$ cat src/rtl/pi_out_limiter_pkg.sv
// Shared definitions for the PI output limiter: state encoding,
// datapath width and signed saturation/clamp helpers.
package pi_out_limiter_pkg;

    localparam int W = 32;

    typedef enum logic [1:0] {
        ST_IDLE = 2'd0,
        ST_SOFT = 2'd1,
        ST_RUN  = 2'd2
    } state_t;

    function automatic logic signed [W-1:0] sat32(
        input logic signed [W:0] x
    );
        if (x[W] != x[W-1]) begin
            return x[W] ? 32'sh8000_0000 : 32'sh7FFF_FFFF;
        end
        return x[W-1:0];
    endfunction

    function automatic logic signed [W-1:0] clamp32(
        input logic signed [W-1:0] x,
        input logic signed [W-1:0] lo,
        input logic signed [W-1:0] hi
    );
        if (x < lo) return lo;
        if (x > hi) return hi;
        return x;
    endfunction

endpackage

$ cat src/rtl/pi_out_limiter_ss_ramp.sv
// Soft-start ceiling generator: raises the command ceiling by a fixed
// step every SS_DIV enabled cycles until it reaches OUT_MAX.
module pi_out_limiter_ss_ramp
    import pi_out_limiter_pkg::*;
#(
    parameter int OUT_MIN = 0,
    parameter int OUT_MAX = 1000,
    parameter int SS_STEP = 10,
    parameter int SS_DIV  = 4
) (
    input  logic                clk_i,
    input  logic                rst_i,
    input  logic                en_i,
    input  logic                restart_i,
    output logic signed [W-1:0] ceil_o,
    output logic                done_o
);

    localparam logic signed [W:0] MAX33 = (W+1)'(OUT_MAX);

    logic signed [W-1:0] ceil_q, ceil_d;
    logic [W-1:0]        div_q, div_d;
    logic signed [W:0]   sum;

    always_comb begin
        ceil_d = ceil_q;
        div_d  = div_q;
        // 33-bit sum so a step near the top of the range cannot wrap
        sum    = {ceil_q[W-1], ceil_q} + (W+1)'(SS_STEP);
        if (restart_i) begin
            ceil_d = OUT_MIN;
            div_d  = '0;
        end else if (en_i) begin
            if (div_q == W'(SS_DIV - 1)) begin
                div_d  = '0;
                ceil_d = (sum >= MAX33) ? OUT_MAX : sum[W-1:0];
            end else begin
                div_d = div_q + W'(1);
            end
        end
    end

    always_ff @(posedge clk_i) begin
        if (rst_i) begin
            ceil_q <= OUT_MIN;
            div_q  <= '0;
        end else begin
            ceil_q <= ceil_d;
            div_q  <= div_d;
        end
    end

    assign ceil_o = ceil_q;
    assign done_o = (ceil_q == OUT_MAX);

endmodule

$ cat src/rtl/pi_out_limiter.sv
// PI output conditioning: clamp to a soft-start ceiling, rate-limit,
// and return the saturation excess as the anti-windup term.
module pi_out_limiter
    import pi_out_limiter_pkg::*;
#(
    parameter int OUT_MIN  = 0,
    parameter int OUT_MAX  = 1000,
    parameter int RATE_MAX = 50,
    parameter int SS_STEP  = 10,
    parameter int SS_DIV   = 4
) (
    input  logic                i_CLK,
    input  logic                i_RST,
    input  logic                i_EN,
    input  logic signed [W-1:0] i_PI,
    input  logic                i_VALID,
    output logic signed [W-1:0] o_CMD,
    output logic signed [W-1:0] o_AW,
    output logic                o_VALID,
    output logic                o_SAT,
    output logic [1:0]          o_STATE
);

    localparam logic signed [W:0] RATE = (W+1)'(RATE_MAX);

    state_t state_q, state_d;

    logic signed [W-1:0] ceil;
    logic                ramp_done;

    logic                s1_vld_q, s1_vld_d;
    logic signed [W-1:0] s1_c_q, s1_c_d;
    logic signed [W-1:0] s1_pi_q, s1_pi_d;

    logic signed [W-1:0] cmd_q, cmd_d;
    logic signed [W-1:0] aw_q, aw_d;
    logic                sat_q, sat_d;
    logic                vld_q, vld_d;

    logic signed [W:0]   diff, lim, aw_ext;
    logic signed [W-1:0] new_cmd, aw_sat;

    pi_out_limiter_ss_ramp #(
        .OUT_MIN (OUT_MIN),
        .OUT_MAX (OUT_MAX),
        .SS_STEP (SS_STEP),
        .SS_DIV  (SS_DIV)
    ) u_ss_ramp (
        .clk_i     (i_CLK),
        .rst_i     (i_RST),
        .en_i      (state_q == ST_SOFT),
        .restart_i (!i_EN || state_q == ST_IDLE),
        .ceil_o    (ceil),
        .done_o    (ramp_done)
    );

    always_comb begin
        state_d = state_q;
        if (!i_EN) begin
            state_d = ST_IDLE;
        end else begin
            case (state_q)
                ST_IDLE: state_d = ST_SOFT;
                ST_SOFT: if (ramp_done) state_d = ST_RUN;
                ST_RUN:  state_d = ST_RUN;
                default: state_d = ST_IDLE;
            endcase
        end
    end

    always_comb begin
        s1_vld_d = 1'b0;
        s1_c_d   = s1_c_q;
        s1_pi_d  = s1_pi_q;
        cmd_d    = cmd_q;
        aw_d     = aw_q;
        sat_d    = sat_q;
        vld_d    = 1'b0;

        diff    = {s1_c_q[W-1], s1_c_q} - {cmd_q[W-1], cmd_q};
        lim     = (diff > RATE)  ? RATE :
                  (diff < -RATE) ? -RATE : diff;
        new_cmd = cmd_q + lim[W-1:0];
        aw_ext  = {s1_pi_q[W-1], s1_pi_q} - {new_cmd[W-1], new_cmd};
        aw_sat  = sat32(aw_ext);

        // EN low flushes both stages and snaps outputs to idle values
        if (!i_EN || state_q == ST_IDLE) begin
            cmd_d = OUT_MIN;
            aw_d  = '0;
            sat_d = 1'b0;
        end else begin
            if (i_VALID) begin
                s1_vld_d = 1'b1;
                s1_c_d   = clamp32(i_PI, OUT_MIN, ceil);
                s1_pi_d  = i_PI;
            end
            if (s1_vld_q) begin
                cmd_d = new_cmd;
                aw_d  = aw_sat;
                sat_d = (aw_sat != '0);
                vld_d = 1'b1;
            end
        end
    end

    always_ff @(posedge i_CLK) begin
        if (i_RST) begin
            state_q  <= ST_IDLE;
            s1_vld_q <= 1'b0;
            s1_c_q   <= '0;
            s1_pi_q  <= '0;
            cmd_q    <= OUT_MIN;
            aw_q     <= '0;
            sat_q    <= 1'b0;
            vld_q    <= 1'b0;
        end else begin
            state_q  <= state_d;
            s1_vld_q <= s1_vld_d;
            s1_c_q   <= s1_c_d;
            s1_pi_q  <= s1_pi_d;
            cmd_q    <= cmd_d;
            aw_q     <= aw_d;
            sat_q    <= sat_d;
            vld_q    <= vld_d;
        end
    end

    assign o_CMD   = cmd_q;
    assign o_AW    = aw_q;
    assign o_SAT   = sat_q;
    assign o_VALID = vld_q;
    assign o_STATE = state_q;

endmodule

$ cat config.mk
export PLATFORM = ihp-sg13g2
export DESIGN_NAME = pi_out_limiter
export DESIGN_NICKNAME = d
export VERILOG_FILES = /design/src/rtl/pi_out_limiter_pkg.sv /design/src/rtl/pi_out_limiter_ss_ramp.sv /design/src/rtl/pi_out_limiter.sv
export SDC_FILE = /design/constraint.sdc
export NUM_CORES = 1
export LEC_CHECK = 0
export BUFFER_PORTS_ARGS = -buffer_cell sg13g2_buf_2
export CAP_MARGIN = 5
export CORE_UTILIZATION = 55
export DETAILED_ROUTE_END_ITERATION = 8
export GPL_TIMING_DRIVEN = 0
export PLACE_DENSITY = 0.74
export SYNTH_ARGS = -nofsm -noshare
export SYNTH_HDL_FRONTEND = slang
export SYNTH_SLANG_ARGS = --single-unit
$ cat constraint.sdc
create_clock -name i_CLK -period 13.5 [get_ports i_CLK]
set_input_delay 0 -clock i_CLK [delete_from_list [all_inputs] [get_ports i_CLK]]
set_output_delay 0 -clock i_CLK [all_outputs]
set_load 0.1 [all_outputs]
Word level (Yosys, flattened, before mapping) --
Cells that the tools add are included.
Storage, ports and cells: register bits after elaboration 197, input bits 36, output and inout port bits 68, logic and storage cells 59
Cells by class: add/sub/neg operators 5, magnitude comparators 5, equal/unequal tests 6, mux-type cells 23, bitwise gates (word level) 2, reduce and logical (&&, ||, !) cells 8
Operators with widths (count):
- 32-bit two-way mux | 11
- 32-bit by 32-bit subtractor with 33-bit output | 2
- 32-bit by 5-bit adder with 33-bit output, second input constant | 1
- 33-bit by 11-bit >= comparator with 1-bit output, second input constant | 1
- 33-bit by 7-bit > comparator with 1-bit output, second input constant | 1
- 33-bit by 7-bit less-than comparator with 1-bit output, second input constant | 1
- 32-bit by 1-bit adder with 32-bit output, second input constant | 1
- 32-bit adder | 1
- 32-bit by 11-bit equality test with 1-bit output, second input constant | 1
- 32-bit by 2-bit equality test with 1-bit output, second input constant | 1
- 32-bit > comparator | 1
- 32-bit by 1-bit less-than comparator with 1-bit output, second input constant | 1
- 32-bit nonzero test | 1
- 1-bit two-way mux | 10
- 2-bit case mux with 3 select lines | 1
- 2-bit AND reduction | 2
- 2-bit OR reduction | 2
- 2-bit by 1-bit equality test with 1-bit output, second input constant | 1
- 2-bit equality test, second input constant | 1
- 2-bit zero test | 1
- 2-bit two-way mux | 1
- 2-bit inequality test, second input constant | 1
- 1-bit inverter | 2
- 1-bit zero test | 1
- 2 further kinds | 2

Logic depth before layout (Yosys ltp) --
Gate-level depths: netlist (run 1).
depth in word-level cells 10, gate-level depth with buffers 48, gate-level depth less buffers 33

Hierarchy --
Synthesis (run 1) repeated with hierarchy kept, for this count alone.
Second synthesis, totals: cells, all modules 2589, area, all modules 33086.5 um^2
By module, submodules not included:
- pi_out_limiter | instances 1, cells an instance 2137, area each 26204.9 um^2, seq. area each 6515.5 um^2
- pi_out_limiter_ss_ramp | instances 1, cells an instance 452, area each 6881.6 um^2, seq. area each 3086.3 um^2

Worst setup path after synthesis (run 1) --
OpenSTA, ideal clock, no wires.
kind register to register, from register cmd_q[0] (netlist: o_CMD[0]), to register sat_q (netlist: o_SAT), library setup time 125 ps, arrival 5797 ps, required time 13375 ps, path slack 7578 ps, stages on the path, launching flop included 46, period minus slack after synthesis 5922 ps, cells stage by stage dfrbpq_1 -> buf_8 -> nor2b_1 -> buf_8 -> a221oi_1 -> buf_4 -> or3_1 -> buf_1 -> a21o_1 -> a221oi_1 -> buf_4 -> buf_8 -> nand3b_1 -> nand4_1 -> or2_1 -> or4_1 -> or4_1 -> buf_4 -> [... 10 more ...] -> a21o_1 -> buf_8 -> a221oi_1 -> or4_1 -> o21ai_1 -> buf_4 -> a21oi_2 -> o21ai_1 -> a21oi_2 -> nor3_1 -> a21oi_2 -> o21ai_1 -> buf_2 -> nand2_2 -> and2_1 -> or4_1 -> nor4_2 -> a21oi_2
On the way: longest elaborated chain between the ends 10, elaborated cells on any way between the ends 13
Ends and longest elaborated chain:
- start: declaration | line pi_out_limiter.sv:35 | logic signed [W-1:0] cmd_q, cmd_d;
- start signal: assignment | line pi_out_limiter.sv:122 | cmd_q <= cmd_d;
- 32-bit by 32-bit subtractor with 33-bit output | line pi_out_limiter.sv:80 | diff = {s1_c_q[W-1], s1_c_q} - {cmd_q[W-1], cmd_q};
- 33-bit by 7-bit less-than comparator with 1-bit output | line pi_out_limiter.sv:82 | (diff < -RATE) ? -RATE : diff;
- 32-bit two-way mux | line pi_out_limiter.sv:82
- 32-bit two-way mux | line pi_out_limiter.sv:81 | lim = (diff > RATE) ? RATE :
- 32-bit adder * | line pi_out_limiter.sv:83 | new_cmd = cmd_q + lim[W-1:0];
- 32-bit by 32-bit subtractor with 33-bit output * | line pi_out_limiter.sv:84 | aw_ext = {s1_pi_q[W-1], s1_pi_q} - {new_cmd[W-1], new_cmd};
- 32-bit two-way mux or 1-bit inequality test (tied branches) | line pi_out_limiter_pkg.sv:17, pi_out_limiter_pkg.sv:16
- 32-bit two-way mux or 1-bit two-way mux (tied branches) | line pi_out_limiter_pkg.sv:16 | if (x[W] != x[W-1]) begin
- 32-bit two-way mux * | line pi_out_limiter_pkg.sv:19 | return x[W-1:0];
- 32-bit nonzero test * | line pi_out_limiter.sv:101 | sat_d = (aw_sat != '0);
- end signal: assignment | line pi_out_limiter.sv:124 | sat_q <= sat_d;
- end: declaration | line pi_out_limiter.sv:37 | logic sat_q, sat_d;
Every way passes the cells marked *; elsewhere a longest branch is shown, timed or not. The select of a mux whose other input is x is not followed. A chain may end at the register's enable or synchronous reset.

Worst setup path in the final report (run 1) --
from register cmd_q[0] (netlist: o_CMD[0]), to register aw_q[15] (netlist: o_AW[15])
On the way: longest elaborated chain between the ends 9, elaborated cells on any way between the ends 12
Ends and longest elaborated chain:
- 32-bit by 32-bit subtractor with 33-bit output | line pi_out_limiter.sv:80
- 33-bit by 7-bit less-than comparator with 1-bit output | line pi_out_limiter.sv:82
- 32-bit two-way mux | line pi_out_limiter.sv:82
- 32-bit two-way mux | line pi_out_limiter.sv:81
- 32-bit adder * | line pi_out_limiter.sv:83
- 32-bit by 32-bit subtractor with 33-bit output * | line pi_out_limiter.sv:84
- 32-bit two-way mux or 1-bit inequality test (tied branches) | line pi_out_limiter_pkg.sv:17, pi_out_limiter_pkg.sv:16
- 32-bit two-way mux or 1-bit two-way mux (tied branches) | line pi_out_limiter_pkg.sv:16
- 32-bit two-way mux * | line pi_out_limiter_pkg.sv:19
- end signal: assignment | line pi_out_limiter.sv:123 | aw_q <= aw_d;
- end: declaration | line pi_out_limiter.sv:36 | logic signed [W-1:0] aw_q, aw_d;
Marks and branches as above.

==> results.md, run 1 <==
* Status: complete, but fails checks
* Failing checks: fanout limit
* Antenna violations before repair at 0
* Drt pass-1 iters at 5
* Routed WL at roughly 76 mm
* Worst setup EP type: register
* Seq. cell area at a little under 0.01 mm²
* Crit path top cell by count: buf_1
* Initial Utilization at 56.3%
* Post-Synthesis Cells at between 2,000 and 2,500
* Total gr overflow at 0
* Hold_ws at slightly below 0.07 ns
* Max FO, Critical Path at 8
* Worst VDD drop at approximately 0.0036 V
* Final Skew at 0.0228 ns
* CTS tree: built
* CTS-repair resized insts at 0
* Worst EP required at approximately 14 ns
* R2R cell count at 54
* I/O pins at about 100
* Layout cell share with drive strength beyond 1 at between 7 and 8%
* RSZ-0062 raised after global routing: no
* Setup WS post-layout at 5.83 ns
* Max Root-Sink Buffers at 3
* Max Transition Viols Final at 0
* Wire length on Metal3 at about 33 mm
* Metal2 wire length at between 30 and 40 mm
* Syn Area/Cell at 12.7 µm²
* Cell Pwr Density at 42.1 mW/mm²
* Via count at about 18,000
* Routed wl Metal4 at 6.55 mm
* Wire length per cell at around 26 µm
* DRC errors left at 0
* Metal2 GRT Util at around 32%
* Vias in the first global route at 17,107
* Iter 0 DRT Violations at around 1,600
* Peak Freq at between 100 and 150 MHz
* IO buf count at 86
* Tap cells at 0
* Metal3 usage at roughly a fifth
* Hold Path End: s1_pi_q[17]
* Setup-failing EPs final at 0
* Power Total at roughly 1.5 mW
* Synth-to-layout area growth at 15.8%
* Die Height at 274 µm
* Critical Path AT at 7.94 ns
* Tot GR Track Use at a little over an eighth
* Largest net degree at the start of global routing at 17
* ANT cells at 0
* Cell variety after synth at 37
* Max-fanout violation count at 1
* Reg2reg start: o_CMD[0]
* Worst rel slew slack at 82.8%
* Max stage delay on crit path at ~0.27 ns
* Fillers at 2,992
* Worst reg2reg setup slack at a little under 6 ns
* Startpoint Class: register
* Vias/cell at about 6.2
* Synth warn at 1
* Tmin final at roughly 7.7 ns
* # rows at 62
* Max Cap Viol at 0
* H-tree depth at 5
* Slowest cell on crit path: or4_1
* CTS Sinks at about 200
* Area occupied by multi-input gates at around 0.019 mm²
* Nets at a little under 3,000
* Seq cells post-synth at between 150 and 200
* Register area share after synthesis at between 30% and 40%
* Pre-CTS setup slack at about 6.0 ns
* Clock latency on the worst-skew pair at 0.39 ns
* Sum of negative setup slack at 0 ns
* Layer with the highest usage: Metal2
* Final RePlAce weighted congestion at ~0.53
* Chip width at 274 µm
* CTS clk-pin slew, worst paths at 0.03 ns
* Post-Syn Area at ~0.031 mm²
* Crit Path Class: reg -> reg
* Worst hold path class: in -> reg
* Total CTS buffers at a little under 50
* Metal4 GRT Util at 1.20%
* Actual slew at the worst max-slew pin at 0.432 ns
* Fin. Hold Viols at 0
* HPWL after DPL at about 63 mm
* DIE AREA at 0.0752 mm²
* Hold path depth at 5
* Top_reg_cell synth: dfrbpq_1
* Leakage at 1400 nW
* Clock Root Buffer: buf_8
* Hold Crit Start: i_VALID
* Tcrit/Tclk final at between 50 and 60%
* Antenna Nets Post-Route at 0
* Core ar. at 0.0559 mm²
* R2r endpoint: o_AW[15]
* First-pass GRT wire length at roughly 120 mm
[stage by stage]
step / area, µm² / std cells / util (%)
after CTS: 36400 / 2932 / 65.2
after global routing: 36400 / 2932 / 65.2
final: 36400 / 2932 / 65.2
after floorplan: 32900 / 2663 / -
after global placement: 33600 / 2749 / 60.2
after detailed placement: 34300 / 2844 / 61.4
[worst max-delay path, delay by kind of cell, from the launching register on]
family          cells  cell delay (ns)
buf+inv            23             2.99
simple gates       14             2.03
compound gates     15             2.00
flops               1             0.20
mux                 1             0.20
xor+xnor            1             0.10
[worst max-delay path by stage]
stage	startpoint	endpoint	slack, ns	depth (start not counted)
floorplan	o_CMD[0]	o_SAT	7.58	45
global placement	o_CMD[0]	o_SAT	6.98	47
detailed placement	o_CMD[0]	o_AW[12]	5.98	54
CTS	o_CMD[0]	o_AW[12]	5.93	54
global route	o_CMD[0]	o_AW[16]	5.32	54
finish	o_CMD[0]	o_AW[15]	5.83	54
[synthesized netlist by cell type (49+ instances only)]
library cell | instances | area (µm²)
a21oi_1 | 175 | 1590
and2_1 | 78 | 708
nor2_1 | 300 | 2180
nand2_1 | 216 | 1570
o21ai_1 | 195 | 1770
a22oi_1 | 53 | 575
nand3_1 | 51 | 463
buf_1 | 245 | 1780
nor2b_1 | 78 | 708
inv_1 | 104 | 566
nor3_1 | 72 | 653
xor2_1 | 69 | 1000
dfrbpq_1 | 196 | 9600
buf_2 | 49 | 445
xnor2_1 | 137 | 1990
nand2b_1 | 85 | 771
a221oi_1 | 49 | 711
mux2_1 | 65 | 1180
[state kept, by name (all words and copies together) (netlist names)]
| name | count |
|---|---|
| o_AW | 32 |
| o_CMD | 32 |
| s1_c_q | 32 |
| s1_pi_q | 32 |
| u_ss_ramp.div_q | 32 |
| u_ss_ramp.ceil_o | 31 |
| o_STATE | 2 |
| o_SAT | 1 |
| o_VALID | 1 |
| s1_vld_q | 1 |
[layout by cell type, fill, tap and decap left out, drive strengths merged, types with 37 or more instances in the layout]
| cell type | instances |
|---|---|
| dfrbpq | 196 |
| nor3 | 74 |
| nand4 | 37 |
| a221oi | 49 |
| nor4 | 40 |
| a21oi | 182 |
| xnor2 | 137 |
| mux2 | 66 |
| nand2 | 217 |
| and2 | 78 |
| o21ai | 195 |
| nand2b | 85 |
| nor2b | 78 |
| xor2 | 69 |
| tiehi | 196 |
| a22oi | 53 |
| inv | 109 |
| a21o | 47 |
| nor2 | 302 |
| nand3 | 51 |
| buf | 545 |
[report_power, final]
part           switching [mW]  internal [mW]
sequential            0.00106          0.789
combinational           0.122         0.0796
clock                   0.189          0.353
total                   0.312           1.22
[repair_timing]
action                                 in CTS  in global routing
setup buffers                               0                  0
endpoints found under the hold margin      65                  0
hold buffers                               35                  0
[per-layer routing]
metal | part of all wire (%) | vias up
Metal5 | 0.029 | -
Metal1 | - | 9119
Metal3 | 43 | 886
Metal2 | 48 | 8126
Metal4 | 8.6 | 7
[cells by family (layout without fill, tap and decap cells)]
kind of cell | count (synthesis) | after routing | synth area share (%)
mux | 66 | 66 | 3.81
flops | 196 | 196 | 30.5
compound gates | 526 | 526 | 17.0
other cells | 1 | 196 | 0.0231
xor+xnor | 206 | 206 | 9.51
buf+inv | 420 | 689 | 10.1
simple gates | 1053 | 1053 | 29.0
[area by class of cell]
cell class                      count  area share (%)
Clock buffer                       49            4.13
Buffer                            315            7.16
Tie cell                          196            3.90
Timing Repair Buffer              216            5.60
Clock inverter                      4          0.0598
Sequential cell                   196            26.4
Multi-Input combinational cell   1851            51.2
Inverter                          105            1.57
(Power assumes the default switching activity.)
==> run 2, diff against run 1 <==
--- a/config.mk
+++ b/config.mk
@@ -5,6 +5,7 @@
 export SDC_FILE = /design/constraint.sdc
 export NUM_CORES = 1
 export LEC_CHECK = 0
+export ABC_AREA = 1
 export BUFFER_PORTS_ARGS = -buffer_cell sg13g2_buf_2
 export CAP_MARGIN = 5
 export CORE_UTILIZATION = 55
==> constraint.sdc (replaced) <==
create_clock -name i_CLK -period 7.31 [get_ports i_CLK]
set_input_delay 0 -clock i_CLK [delete_from_list [all_inputs] [get_ports i_CLK]]
set_output_delay 0 -clock i_CLK [all_outputs]
set_load 0.1 [all_outputs]
==> results.md, run 2 <==
* Reg2reg start: o_CMD[0]
* Commonest non-fill, non-tap cell in the layout: nand2_1
* ANT cells at 0
* Count leader, synth: nand2_1
* CP bufs+invs at 36
* Total gr overflow at 0
* Post-Synthesis Cells at ~2,200
* Top_reg_cell synth: dfrbpq_1
* Startpoint Class: register
* Most area-hungry cell type in the Yosys netlist: dfrbpq_1
* Pre-CTS setup slack at around 0.34 ns
* Max Transition Viols Final at 0
* Synth top area cells: dfrbpq_1 35%, nand2_1 8.6%, nor2_1 7.3%
* Area share of the largest cell type after synthesis at between 30% and 40%
* CTS tree: built
* Max-fanout violation count at 1
* Synth warn at 1
* Layout cell share with drive strength beyond 1 at 12.4%
* Core ar. at approximately 0.049 mm²
* Routed WL at ~64 mm
* Chip width at approximately 260 µm
* IO buf count at just over 100
* Max Cap Viol at 0
* R2R cell count at 80
* Setup WS post-layout at 0.411 ns
* Most instantiated cells after synthesis: 327 x nand2_1, 281 x inv_1, 277 x nor2_1
* Most frequent cells in the layout: 326 x nand2_1, 285 x inv_1, 276 x nor2_1, 196 x tiehi, 195 x dfrbpq_1
* Slowest cell on crit path: dfrbpq_1
* Setup-failing EPs final at 0
* Cell variety after synth at 39
* Critical Path AT at between 7 and 8 ns
* Leakage at between 1000 and 1500 nW
* DRC errors left at 0
* Register area share after synthesis at 34.9%
* Worst EP required at roughly 7.6 ns
* Hold path depth at 4
* CTS clk-pin slew, worst paths at around 0.030 ns
* HPWL after DPL at between 50 and 60 mm
* Clock Root Buffer: buf_8
* Hold Crit Start: i_PI[21]
* Final RePlAce weighted congestion at between 0.5 and 0.6
* H-tree depth at 5
* Syn Area/Cell at around 12 µm²
* Nets at ~2,700
* Via count at between 15,000 and 20,000
* Iter 0 DRT Violations at 1,075
* Max stage delay on crit path at approximately 0.22 ns
* Seq cells post-synth at about 200
* Max Root-Sink Buffers at 3
* Inst Count DP at about 2,600
* Fillers at about 2,500
* Failing checks: fanout limit
* Die Height at roughly 260 µm
* Crit path top cell by count: buf_1
* Clock latency on the worst-skew pair at approximately 0.38 ns
* Max FO, Critical Path at 6
* Largest net degree at the start of global routing at 17
* Peak Freq at around 140 MHz
* Final Skew at 0.0110 ns
* Tmin final at 6.90 ns
* First-pass GRT wire length at 96.6 mm
* Post-Layout Cell Count at 2,700
* Worst setup EP type: register
* Tot GR Track Use at 12.4%
* Wire length per cell at between 20 and 25 µm
* Vias in the first global route at between 10,000 and 15,000
* Synth-to-layout area growth at 19.2%
* Worst hold path class: in -> reg
* Total CTS buffers at 49
* R2r endpoint: o_SAT
* Fin. Hold Viols at 0
* Tcrit/Tclk final at between 90% and 100%
* Core Util, Final at 67.0%
* Hold Path End: s1_pi_q[21]
* CTS Sinks at just under 200
* Post-Syn Area at around 0.028 mm²
* DIE AREA at roughly 0.067 mm²
* Worst path top cell family by delay: simple AND/OR/NAND/NOR gates
* Initial Utilization at between 50 and 60%
* Antenna violations before repair at 0
* Drt pass-1 iters at 5
* Worst VDD drop at ~0.0074 V
* # rows at 58
* Status: complete, but fails checks
* Actual slew at the worst max-slew pin at approximately 0.37 ns
* Crit Path Class: reg -> reg
* Cell Pwr Density at 91.1 mW/mm²
* Vias/cell at approximately 5.7
* I/O pins at between 100 and 150
* Worst reg2reg setup slack at 0.41 ns
* Tap cells at 0
* Antenna Nets Post-Route at 0
* Worst rel slew slack at approximately 85%
==> run 2: area by class of cell <==
cell class              instances  area [µm²]  area share [%]
tie cells                     196        1420            4.34
flip-flops and latches        196        9600            29.3
repair buffers                249        2330            7.10
plain buffers                 122        1620            4.94
inverters                     291        1640            5.00
clock inverters                 4        21.8          0.0664
multi-input cells            1593       14700            44.7
clock buffers                  49        1500            4.58
==> run 2: kinds of logic after synthesis <==
| group | synth area share, % |
|---|---|
| other cells | 0.0264 |
| buf+inv | 11.9 |
| simple gates | 34.2 |
| xor+xnor | 6.80 |
| flops | 34.9 |
| compound gates | 12.3 |
==> run 2: metrics by stage <==
step           hold WS (ns)  instance area [µm²]  setup TNS, ns  power (mW)
3_3_place_gp          0.206                29900              0        1.95
4_1_cts               0.185                32400              0        2.98
6_report              0.219                32800              0        2.99
3_5_place_dp          0.215                30300              0        1.97
5_1_grt               0.195                32800         -0.693        3.09
2_1_floorplan         0.106                28900              0        1.84
==> run 2: what timing repair did <==
action,4_1_cts,5_1_grt
resized for setup,0,14
endpoints found under the setup margin,0,30
setup buffers,0,43
endpoints found under the hold margin,63,0
hold buffers,35,0
==> run 2: how the worst max path moves through the flow <==
stage / start / to / cells after the start
final: o_CMD[0] / o_SAT / 80
after global routing: o_CMD[0] / o_SAT / 83
after floorplan: o_CMD[1] / o_SAT / 73
after detailed placement: o_CMD[1] / o_AW[15] / 72
after global placement: o_CMD[1] / o_SAT / 72
after CTS: o_CMD[1] / o_AW[15] / 72
==> run 2: power breakdown <==
part	switching, mW	internal (mW)	total [mW]
Clock	0.350	0.652	1.00
Sequential	0.00566	1.46	1.47
Combinational	0.324	0.195	0.519
==> run 2: per-layer routing <==
layer / up-vias / GRT usage (%) / routed length, µm
Metal2: 6853 / 30.8 / 32000
Metal3: 621 / 19.3 / 27400
Metal4: 9 / 0.614 / 4700
Metal5: - / 0 / 81
Metal1: 7980 / - / -
==> run 2: tightest hold or removal path, stage by stage <==
cell and delay, ns:
dlygate4sd3_1 0.36, buf_2 0.09, inv_1 0.06, a21oi_1 0.06
